### src/rtl/vs_stream_demux.sv
// Packet-aware 1:N valid/ready demux; destination latched on the first beat and held until s_last.
// Latency 1 cycle (registered outputs), s_ready follows m_ready[dest]; VS_DEMUX_DROP_EN drops out-of-range packets.
module vs_stream_demux #(
  parameter int WIDTH = 8,
  parameter int N_OUT = 4,
  parameter int SEL_W = $clog2(N_OUT)
) (
  input  logic             clk,
  input  logic             rst,
  input  logic [SEL_W-1:0] select,
  input  logic             s_valid,
  output logic             s_ready,
  input  logic [WIDTH-1:0] s_data,
  input  logic             s_last,
  output logic [N_OUT-1:0] m_valid,
  input  logic [N_OUT-1:0] m_ready,
  output logic [WIDTH-1:0] m_data,
  output logic             m_last,
  output logic [7:0]       drop_count
);

  typedef struct packed {
    logic             last;
    logic [WIDTH-1:0] data;
  } beat_t;

  typedef enum logic [1:0] {
    ST_IDLE = 2'd0,
    ST_BUSY = 2'd1,
    ST_DROP = 2'd2
  } state_t;

  localparam logic [SEL_W:0]   NOUT_EXT = N_OUT[SEL_W:0];
  localparam int               LAST_I   = N_OUT - 1;
  localparam logic [SEL_W-1:0] LAST_IDX = LAST_I[SEL_W-1:0];

  state_t           state, state_nxt;
  logic             full;
  logic [SEL_W-1:0] dest;
  logic [SEL_W-1:0] cur_dest;
  beat_t            beat_q;

  logic             sel_oor;
  logic             first_beat;
  logic             drop_beat;
  logic [SEL_W-1:0] beat_dest;
  logic             dest_rdy;
  logic             accept;
  logic             load;

  assign sel_oor = {1'b0, select} >= NOUT_EXT;

  // Decode the held destination into the one-hot valid and its ready.
  always_comb begin
    dest_rdy = 1'b0;
    m_valid  = '0;
    for (int i = 0; i < N_OUT; i++) begin
      if (dest == i[SEL_W-1:0]) begin
        dest_rdy   = m_ready[i];
        m_valid[i] = full;
      end
    end
  end

  always_ff @(posedge clk) begin
    if (rst) begin
      state <= ST_IDLE;
    end else begin
      state <= state_nxt;
    end
  end

  always_comb begin
    state_nxt = state;
    case (state)
      ST_IDLE: begin
        if (accept && !s_last) begin
          state_nxt = drop_beat ? ST_DROP : ST_BUSY;
        end
      end
      ST_BUSY, ST_DROP: begin
        if (accept && s_last) begin
          state_nxt = ST_IDLE;
        end
      end
      default: state_nxt = ST_IDLE;
    endcase
  end

  always_comb begin
    first_beat = (state == ST_IDLE);
    drop_beat  = 1'b0;
    beat_dest  = cur_dest;
    if (first_beat) begin
      beat_dest = sel_oor ? LAST_IDX : select;
    end
`ifdef VS_DEMUX_DROP_EN
    drop_beat = (state == ST_DROP) || (first_beat && sel_oor);
`endif
  end

  // Dropped beats never touch the output register, so they need no room in it.
  assign s_ready = !rst && (drop_beat || !full || dest_rdy);
  assign accept  = s_valid && s_ready;
  assign load    = accept && !drop_beat;

  always_ff @(posedge clk) begin
    if (rst) begin
      full     <= 1'b0;
      dest     <= '0;
      cur_dest <= '0;
      beat_q   <= '0;
    end else begin
      if (load) begin
        full   <= 1'b1;
        dest   <= beat_dest;
        beat_q <= '{last: s_last, data: s_data};
      end else if (full && dest_rdy) begin
        full <= 1'b0;
      end
      if (load && first_beat) begin
        cur_dest <= beat_dest;
      end
    end
  end

  assign m_data = beat_q.data;
  assign m_last = beat_q.last;

`ifdef VS_DEMUX_DROP_EN
  logic [7:0] drop_q;

  always_ff @(posedge clk) begin
    if (rst) begin
      drop_q <= 8'd0;
    end else if (accept && first_beat && drop_beat && (drop_q != 8'hFF)) begin
      drop_q <= drop_q + 8'd1;
    end
  end

  assign drop_count = drop_q;
`else
  assign drop_count = 8'd0;
`endif

endmodule

### config.mk
export PLATFORM = asap7
export DESIGN_NAME = vs_stream_demux
export DESIGN_NICKNAME = d
export VERILOG_FILES = /design/src/rtl/vs_stream_demux.sv
export SDC_FILE = /design/constraint.sdc
export NUM_CORES = 1
export LEC_CHECK = 0
export BUFFER_PORTS_ARGS = -buffer_cell BUFx2_ASAP7_75t_R
export CORE_MARGIN = 3
export CORE_UTILIZATION = 40
export CORNER = WC
export DETAILED_ROUTE_END_ITERATION = 8
export PLACE_DENSITY = 0.75
export REMOVE_ABC_BUFFERS = 1
export SLEW_MARGIN = 20
export SYNTH_ARGS = -nofsm -noshare
export SYNTH_HDL_FRONTEND = slang
export SYNTH_SLANG_ARGS = --single-unit
### constraint.sdc
# times in ps, capacitances in fF
create_clock -name clk -period 850 [get_ports clk]
set_input_delay 170 -clock clk [delete_from_list [all_inputs] [get_ports clk]]
set_output_delay 170 -clock clk [all_outputs]
set_load 0.5 [all_outputs]
Word level (Yosys, flattened, before mapping)
Index checks and enable logic that the tools add are counted.
{ "word_totals": {"in_bits": 18, "reg_bits": 16, "wordCells": 42, "out_inout_bits": 22} }
{ "op_classes": {"n_eq_ne": 7, "reduce_logical": 15, "mux": 14} }
{ "op_table": {"columns": ["cell", "n"], "rows": [
  ["two-way mux 1 bit", 10],
  ["equality test 2 bit, second input constant", 3],
  ["logical AND 1 bit", 6],
  ["two-way mux 2 bit", 3],
  ["equality test 2 x 1 -> 1 bit, second input constant", 2],
  ["zero test 2 bit", 2],
  ["case mux 2 bit (2 select lines)", 1],
  ["zero test 1 bit", 3],
  ["!= test 2 x 1 -> 1 bit, second input constant", 1],
  ["!= test 2 bit, second input constant", 1],
  ["AND reduction 2 bit", 1],
  ["nonzero test 2 bit", 1],
  ["OR reduction 2 bit", 1],
  ["logical OR 1 bit", 1]
]} }

Longest topological paths before layout
Gate-level depths: netlist (run 1).
{ "depth": {"depth_word": 11, "depth_mapped": 8, "depth_no_buf": 5} }

Worst setup path before layout (run 1)
Ideal clock, no wire load.
{ "synth_path": {"kind": "input to output", "start": "input m_ready[0]", "end": "output s_ready", "t_required_ps": 680.0, "setup_slack_ps": 396.3, "arrival_time_ps": 283.7, "path_stages": 4, "n_path_buf": 0, "path_cell_list": "INVx1 -> OA211x2 -> AO22x1 -> NOR2x1"} }
{ "synth_between": {"elab_chain_len": 6} }
{ "synth_rtl": {"columns": ["item", "line", "text"], "rows": [
  ["from (decl)", "16", "input logic [N_OUT-1:0] m_ready,"],
  ["two-way mux 1 bit (4 in series)", "58", "if (dest == i[SEL_W-1:0]) begin"],
  ["logical OR 1 bit", "103", "assign s_ready = !rst && (drop_beat || !full || dest_rdy);"],
  ["logical AND 1 bit", "103", null],
  ["to (decl)", "12", "output logic s_ready,"]
]} }
No other way between the ends.

Worst setup path after layout (run 1)
{ "layout_path": {"start": "register dest[1]", "end": "output s_ready"} }
{ "layout_between": {"elab_chain_len": 7, "word_cells_on_any_way": 10, "cone_classes": "3 x eq/ne; 4 x mux; 3 x reduce/logical"} }
{ "layout_rtl": {"columns": ["item", "line", "text"], "rows": [
  ["from (decl)", "39", "logic [SEL_W-1:0] dest;"],
  ["from (signal assigned)", "116", "dest <= beat_dest;"],
  ["zero test 2 bit", "58", null],
  ["two-way mux 1 bit (3 in series)", "58", null],
  ["two-way mux 1 bit (*)", "58", null],
  ["logical OR 1 bit (*)", "103", null],
  ["logical AND 1 bit (*)", "103", null]
]} }
Mark *: on every way between the ends. The rest lies on a longest branch, timed or not.

==> flow_summary.yaml, run 1 <==
run:
  cap_violations: 0
critical_path:
  critPathLaunchType: "register"
  r2r-start: "dest[1]"
  reg2reg_depth: 6
  crit_path_max_fanout: 6
  endpoint_kind: "output port"
  cp-startpoint: "dest[1]"
  critPathKind: "register to output port"
  arrival_ps: 355
  worstPathRequired_ps: 680
pwr:
  p_int_uw: 26.8
  p_per_area_nw_per_um2: 2630
  p_clk_share_pct: 23.4
  power_uw: 37.2
  swShare_pct: 27.6
  ir_drop_mv: 0.935
  pwr-share-comb_pct: 24.1
  pwr-share-seq_pct: 52.4
  p_switching_uw: 10.3
  p_leak_nw: 150
drt:
  drc: 0
  wl_per_cell_um: 1.68
  wirelength_um: 278
  ant_nets: 0
  via_per_inst: 5.07
  drt-initial-drc-count: 13
  drtPass1Iterations: 2
  via_count: 836
yosys:
  synth_seq_area_share_pct: 34.8
  ys_warn_count: 1
  syn_avg_cell_area_um2: 0.116
  syn_inst: 108
  yosysUniqueCellTypes: 21
  ys_ff_latch: 15
  yosys-top-cells-count: "INVx1, DFFHQNx1, NAND2x1, OA211x2, BUFx3"
  synth_top_cell_area_share_pct: 34.8
  yosysTopAreaCell: "DFFHQNx1"
  synth_area_leaders: "DFFHQNx1, OA211x2, NAND2x1"
  synth_area_um2: 12.6
  synth_most_common_cell: "INVx1"
  ys.flop_type: "DFFHQNx1"
  async_flop_share_pct: 0
clocking:
  cts_tree: "built"
  clkLatencyLatePin_ps: 62
  cts-resized-gates: 0
  h-tree-depth: 1
  postCtsSetupRepairBufs: 0
  cts_made_buffers: 3
  cts_buffer_depth: 2
  root_buffer: "BUFx2"
  clock_sinks: 15
  postCtsHoldBufs: 0
  cts.clk_slew.worst_paths_ps: 40
finish:
  antenna_cells: 0
  fillerInstances: 170
  nets: 146
  area_delta_synth_final_pct: 12.8
  layout-drive-gt1-share_pct: 43.3
  multi_input_area_um2: 4.75
  regArea_um2: 4.37
timing:
  hold_viol: 0
  fin_setup_tns_ps: 0
  fmax_mhz: 1900
  setup_violations: 0
  slew_headroom_pct: 50.5
  report.final.slew_viol_count: 0
  post-route-period-util_pct: 61.8
  fin_crit_ps: 525
  fin_skew_ps: 3.63
  worst_slew_pin_slew_ps: 158
  rsz0062_at_grt: "no"
  fin_ws_ps: 325
global_route:
  grt_max_degree: 17
  grtUsageTotal_pct: 2.52
  grt_pass1_wl_um: 421
  grt_pass1_vias: 864
  overflow: 0
floorplan:
  ios: 40
  die-area_um2: 135
  die_width_um: 11.6
  dieHeight_um: 11.6
  start_util_pct: 44.0
  rows: 19
  core_um2: 28.5
min_path:
  hp-start: "cur_dest[1]"
  hold_class: "register to register"
  min_path_cells: 3
place:
  place_ws_ps: 313
  dp_hpwl_um: 246
  place_congestion: 0.430
  numPortBuffers: 31
status:
  status: "finished, final reports clean"
==> through the flow <==
step / cell area (um2) / utilization, % / std cells / hold WS (ps)
floorplan: 10.4 / - / 91 / 89.4
global placement: 13.9 / 48.6 / 161 / 92.8
detailed placement: 13.9 / 48.6 / 161 / 93.7
CTS: 14.2 / 49.7 / 165 / 93.7
global route: 14.2 / 49.7 / 165 / 99.7
finish: 14.2 / 49.7 / 165 / 92.0
==> kinds of logic after synthesis <==
logic type      after synthesis  share of synthesized area, %
simple gates                 24                          16.7
buf+inv                      45                          27.0
flops                        15                          34.8
compound gates               23                          21.1
other cells                   1                         0.348
==> worst paths after layout <==
check | endpoint | slack (ps)
setup / recovery | s_ready | 325
hold / removal | cur_dest[1] | 92
setup reg to reg | m_data[5] | 375
hold reg to reg | cur_dest[1] | 92
==> power groups by stage <==
stage	clock [mW]	sequential, mW	combinational, mW
after detailed placement	0	0.0202	0.00910
after global placement	0	0.0202	0.00898
after CTS	0.00894	0.0195	0.00914
final	0.00873	0.0195	0.00899
after global routing	0.00946	0.0196	0.00975
after floorplan	0	0.0200	0.00603
==> final cells by class <==
cell class	instances	area share [%]
sequential	15	30.9
tie	8	2.47
inverter	21	6.79
multi-input combinational	47	33.5
tap	38	7.82
clock buffer	4	2.06
timing repair buffer	32	16.5
==> metal layers <==
metal / wire, um / share of wire (%) / GRT usage (%) / up-vias
M7: 0 / 0 / 0 / -
M6: 0 / 0 / 0 / 0
M5: 42 / 15 / 2.68 / 0
M4: 37 / 13 / 1.81 / 24
M3: 106 / 38 / 4.02 / 45
M2: 91 / 33 / 4.20 / 416
M1: - / - / - / 351
==> state kept, by name, indices dropped and copies added (netlist names) <==
signal    flops
m_last        1
state         1
m_data        8
dest          2
full          1
cur_dest      2
==> worst max-delay path: stages, from the launching register on <==
cell	delay [ps]
DFFHQNx1	120
INVx4	26
OA211x2	53
AO22x1	49
NOR2x1	17
BUFx2	27
==> placed cells by master (no fill, tap or decap), drive strengths merged, types with 3 or more instances in the layout <==
| master | synthesis | routed |
|---|---|---|
| BUF | 24 | 36 |
| INV | 21 | 21 |
| DFFHQN | 15 | 15 |
| NAND2 | 13 | 13 |
| OA211 | 13 | 13 |
| TIELO | 1 | 8 |
| OAI21 | 3 | 3 |
| OR3 | 3 | 3 |
| AND2 | 3 | 3 |
(Power assumes the default switching activity.)
==> run 2: changes to the inputs <==
--- a/config.mk
+++ b/config.mk
@@ -10,7 +10,7 @@
 export CORE_UTILIZATION = 40
 export CORNER = WC
 export DETAILED_ROUTE_END_ITERATION = 8
-export PLACE_DENSITY = 0.75
+export PLACE_DENSITY = 0.78
 export REMOVE_ABC_BUFFERS = 1
 export SLEW_MARGIN = 20
 export SYNTH_ARGS = -nofsm -noshare
==> constraint.sdc (replaced) <==
# times in ps, capacitances in fF
create_clock -name clk -period 480 [get_ports clk]
set_input_delay 96 -clock clk [delete_from_list [all_inputs] [get_ports clk]]
set_output_delay 96 -clock clk [all_outputs]
set_load 0.5 [all_outputs]
==> run 2 against run 1 <==
Wire length grew 1.1%. Die area is the same. Combinational power up 79%. Sequential cell count stayed put. Sequential share of layout area down 0.31 points. Critical path type unchanged. Critical endpoint unchanged. Largest power group unchanged.
==> flow_summary.yaml, run 2 (synthesized netlist as in run 1, its figures left out) <==
clocking:
  cts_made_buffers: 3
  h-tree-depth: 1
  clkLatencyLatePin_ps: 63
  root_buffer: "BUFx2"
  cts_tree: "built"
  clock_sinks: 15
  cts.clk_slew.worst_paths_ps: 42
  cts_buffer_depth: 2
  cts-resized-gates: 0
  postCtsHoldBufs: 0
  postCtsSetupRepairBufs: 0
timing:
  fin_setup_tns_ps: 0
  fmax_mhz: 2200
  worst_slew_pin_slew_ps: 121
  rsz0062_at_grt: "no"
  setup_violations: 0
  fin_crit_ps: 455
  hold_viol: 0
  fin_skew_ps: 5.94
  post-route-period-util_pct: 94.8
  report.final.slew_viol_count: 0
  slew_headroom_pct: 62.0
  fin_ws_ps: 25.1
global_route:
  m2_usage_pct: 4.60
  grt_use_m3_pct: 3.91
  top_usage_layer: "M2"
  grt_max_degree: 29
  grt_pass1_vias: 839
  grt_pass1_wl_um: 425
  overflow: 0
  grtUsageTotal_pct: 2.53
  grt_util_m4_pct: 1.78
pwr:
  pwr-share-comb_pct: 22.6
  ir_drop_mv: 2.65
  p_int_uw: 52.8
  pwr-share-seq_pct: 48.4
  p_per_area_nw_per_um2: 4980
  swShare_pct: 25.8
  p_clk_share_pct: 29.1
  p_switching_uw: 18.4
  p_leak_nw: 154
floorplan:
  rows: 19
  dieHeight_um: 11.6
  ios: 40
  core_um2: 28.5
  start_util_pct: 44.0
  die-area_um2: 135
  die_width_um: 11.6
finish:
  layout-drive-gt1-share_pct: 43.3
  nets: 146
  antenna_cells: 0
  largest_reg_flops: 8
  regArea_um2: 4.37
  most-common-layout-cells: "BUFx2, INVx1, DFFHQNx1"
  fillerInstances: 152
  area_delta_synth_final_pct: 13.9
  layout_commonest_cell: "BUFx2"
  multi_input_area_um2: 4.75
drt:
  drtPass1Iterations: 4
  via_count: 824
  drc: 0
  drt-initial-drc-count: 7
  wl_per_cell_um: 1.70
  wirelength_um: 281
  via_per_inst: 4.99
  ant_nets: 0
critical_path:
  critPathLaunchType: "register"
  arrival_ps: 359
  worstPathRequired_ps: 384
  critPathKind: "register to output port"
  endpoint_kind: "output port"
  crit_path_max_fanout: 6
  r2r_slack_ps: 60
place:
  dp_hpwl_um: 245
  place_ws_ps: 71.0
  numPortBuffers: 31
  place_congestion: 0.452
run:
  cap_violations: 0
status:
  status: "finished, final reports clean"
min_path:
  hold_class: "primary input to register"
==> run 2: worst max-delay path, cell delays in order, from the launching register on <==
cell      delay (ps)
DFFHQNx1         121
INVx4             27
OA211x2           53
AO22x1            49
NOR2x1            17
BUFx2             27
==> run 2: final cells by class <==
| class | count | area share (%) |
|---|---|---|
| inverter | 21 | 6.72 |
| multi-input combinational | 47 | 33.2 |
| tie | 8 | 2.44 |
| timing repair buffer | 32 | 16.4 |
| tap | 38 | 7.74 |
| sequential | 15 | 30.5 |
| clock buffer | 4 | 2.95 |
==> run 2: through the flow <==
step	cell area [um2]	cells	util, %	power [mW]	hold slack, ps
3_3_place_gp	13.9	161	48.7	0.0515	92.9
2_1_floorplan	10.4	91	-	0.0460	87.3
3_5_place_dp	13.9	161	48.7	0.0518	93.8
6_report	14.3	165	50.2	0.0714	51.2
4_1_cts	14.3	165	50.2	0.0719	50.2
5_1_grt	14.3	165	50.2	0.0740	50.9
==> run 2: worst paths after layout <==
| path | startpoint | to | cells after the start |
|---|---|---|---|
| hold / removal | rst | cur_dest[0] | 2 |
| setup / recovery | dest[1] | s_ready | 5 |
| setup reg to reg | dest[1] | cur_dest[1] | 6 |
| hold reg to reg | cur_dest[0] | cur_dest[0] | 3 |
==> run 2: power by group through the flow <==
| stage | registers [mW] | logic (mW) | clock network, mW |
|---|---|---|---|
| after floorplan | 0.0354 | 0.0106 | 0 |
| after global placement | 0.0356 | 0.0159 | 0 |
| after detailed placement | 0.0357 | 0.0162 | 0 |
| after CTS | 0.0345 | 0.0163 | 0.0211 |
| after global routing | 0.0347 | 0.0173 | 0.0220 |
| final | 0.0345 | 0.0161 | 0.0207 |
==> run 2: routing by layer <==
layer  vias up  wire (um)
M1         351          -
M2         394         98
M3          59        107
M4          20         37
M5           0         38
M6           0          0
M7           -          0
==> run 3: changes to the inputs <==
--- a/config.mk
+++ b/config.mk
@@ -10,7 +10,7 @@
 export CORE_UTILIZATION = 40
 export CORNER = WC
 export DETAILED_ROUTE_END_ITERATION = 8
-export PLACE_DENSITY = 0.78
+export PLACE_DENSITY = 0.82
 export REMOVE_ABC_BUFFERS = 1
 export SLEW_MARGIN = 20
 export SYNTH_ARGS = -nofsm -noshare
==> run 3 against run 2 <==
Sequential share of layout area unchanged. Power increased by 0.75%. Core utilization unchanged. Critical path type unchanged. Highest routed layer unchanged.
==> flow_summary.yaml, run 3 (synthesized netlist as in run 1, its figures left out) <==
status:
  status: "finished, final reports clean"
timing:
  rsz0062_at_grt: "no"
  post-route-period-util_pct: 94.6
  fmax_mhz: 2200
  setup_violations: 0
  fin_skew_ps: 6.11
  hold_viol: 0
  worst_slew_pin_slew_ps: 120
  report.final.slew_viol_count: 0
  whs_ps: 49.1
  fin_setup_tns_ps: 0
  slew_headroom_pct: 62.6
  fin_crit_ps: 454
critical_path:
  r2r-start: "dest[1]"
  r2r_slack_ps: 70
  critPathKind: "register to output port"
  endpoint_kind: "output port"
  cp_top_family: "flip-flops"
  cp_cell_sequence: "INVx4 -> OA211x2 -> AO22x1 -> NOR2x1 -> BUFx2"
  r2r-end: "cur_dest[1]"
  crit_path_max_fanout: 6
  crit_slowest_cell: "DFFHQNx1"
  critPathLaunchType: "register"
  cpPeakStageDelay_ps: 122
  reg2reg_depth: 6
  arrival_ps: 358
  worstPathRequired_ps: 384
  cp.buffers_inverters: 2
pwr:
  p_per_area_nw_per_um2: 5020
  ir_drop_mv: 2.15
  p_leak_nw: 154
floorplan:
  rows: 19
  start_util_pct: 44.0
  die-area_um2: 135
  ios: 40
  die_width_um: 11.6
  dieHeight_um: 11.6
  core_um2: 28.5
clocking:
  cts-resized-gates: 0
  root_buffer: "BUFx2"
  clkLatencyLatePin_ps: 65
  clock_sinks: 15
  cts_made_buffers: 3
  cts_tree: "built"
  cts_buffer_depth: 2
  h-tree-depth: 1
  cts.clk_slew.worst_paths_ps: 41
  postCtsHoldBufs: 0
  postCtsSetupRepairBufs: 0
finish:
  layout-drive-gt1-share_pct: 43.3
  area_delta_synth_final_pct: 13.9
  final_util_pct: 50.2
  most-common-layout-cells: "BUFx2, INVx1, DFFHQNx1"
  layout_commonest_cell: "BUFx2"
  nets: 146
  largest_reg_flops: 8
  antenna_cells: 0
drt:
  ant_nets: 0
  via_count: 829
  via_per_inst: 5.02
  drc: 0
  wirelength_um: 283
  drt-initial-drc-count: 6
  drtPass1Iterations: 4
  wl_per_cell_um: 1.72
global_route:
  grt_pass1_wl_um: 437
  grt_max_degree: 29
  grt_pass1_vias: 823
  overflow: 0
  grtUsageTotal_pct: 2.63
run:
  cap_violations: 0
min_path:
  hold_end: "cur_dest[0]"
  hold_class: "primary input to register"
  hp-start: "rst"
  min_path_cells: 2
place:
  dp_hpwl_um: 244
  numPortBuffers: 31
  place_congestion: 0.444
## run 3: cell counts in the layout (fill, tap and decap cells not counted)
No cell type changed its count.
## run 3: worst max-delay path by stage
stage / from / endpoint / slack [ps] / cells past startpoint
2_1_floorplan: dest[1] / dest[0] / 33 / 4
3_3_place_gp: dest[1] / cur_dest[0] / 82 / 6
3_5_place_dp: dest[1] / cur_dest[1] / 76 / 6
4_1_cts: dest[1] / s_ready / 24 / 5
5_1_grt: dest[1] / s_ready / 14 / 5
6_report: dest[1] / s_ready / 26 / 5
## run 3: final cells by class
cell class / count / area [um2]
clock buffer: 4 / 0.423
inverter: 21 / 0.962
timing repair buffer: 32 / 2.35
sequential: 15 / 4.37
fill: 154 / 14.2
tap: 38 / 1.11
tie: 8 / 0.350
multi-input combinational: 47 / 4.75
## run 3: layer usage
metal	part of all wire, %	wire (um)	track usage (%)	up-vias
M1	-	-	-	351
M2	33	93	4.65	394
M3	36	103	3.64	63
M4	17	47	2.02	21
M5	14	39	3.13	0
M6	0	0	0	0
M7	0	0	0	-
## run 3: metrics by stage
stage	cells	area (um2)	total power, mW	worst slack (ps)
3_5_place_dp	161	13.9	0.0518	76.0
6_report	165	14.3	0.0719	25.9
4_1_cts	165	14.3	0.0722	23.8
5_1_grt	165	14.3	0.0747	13.5
2_1_floorplan	91	10.4	0.0460	33.1
3_3_place_gp	161	13.9	0.0515	82.0
## run 3: report_power, final
part,total (mW),leakage [nW],internal [mW],switching [mW]
Combinational,0.0160,105,0.00874,0.00711
Clock,0.0214,7.07,0.0118,0.00962
Sequential,0.0345,42.3,0.0322,0.00221
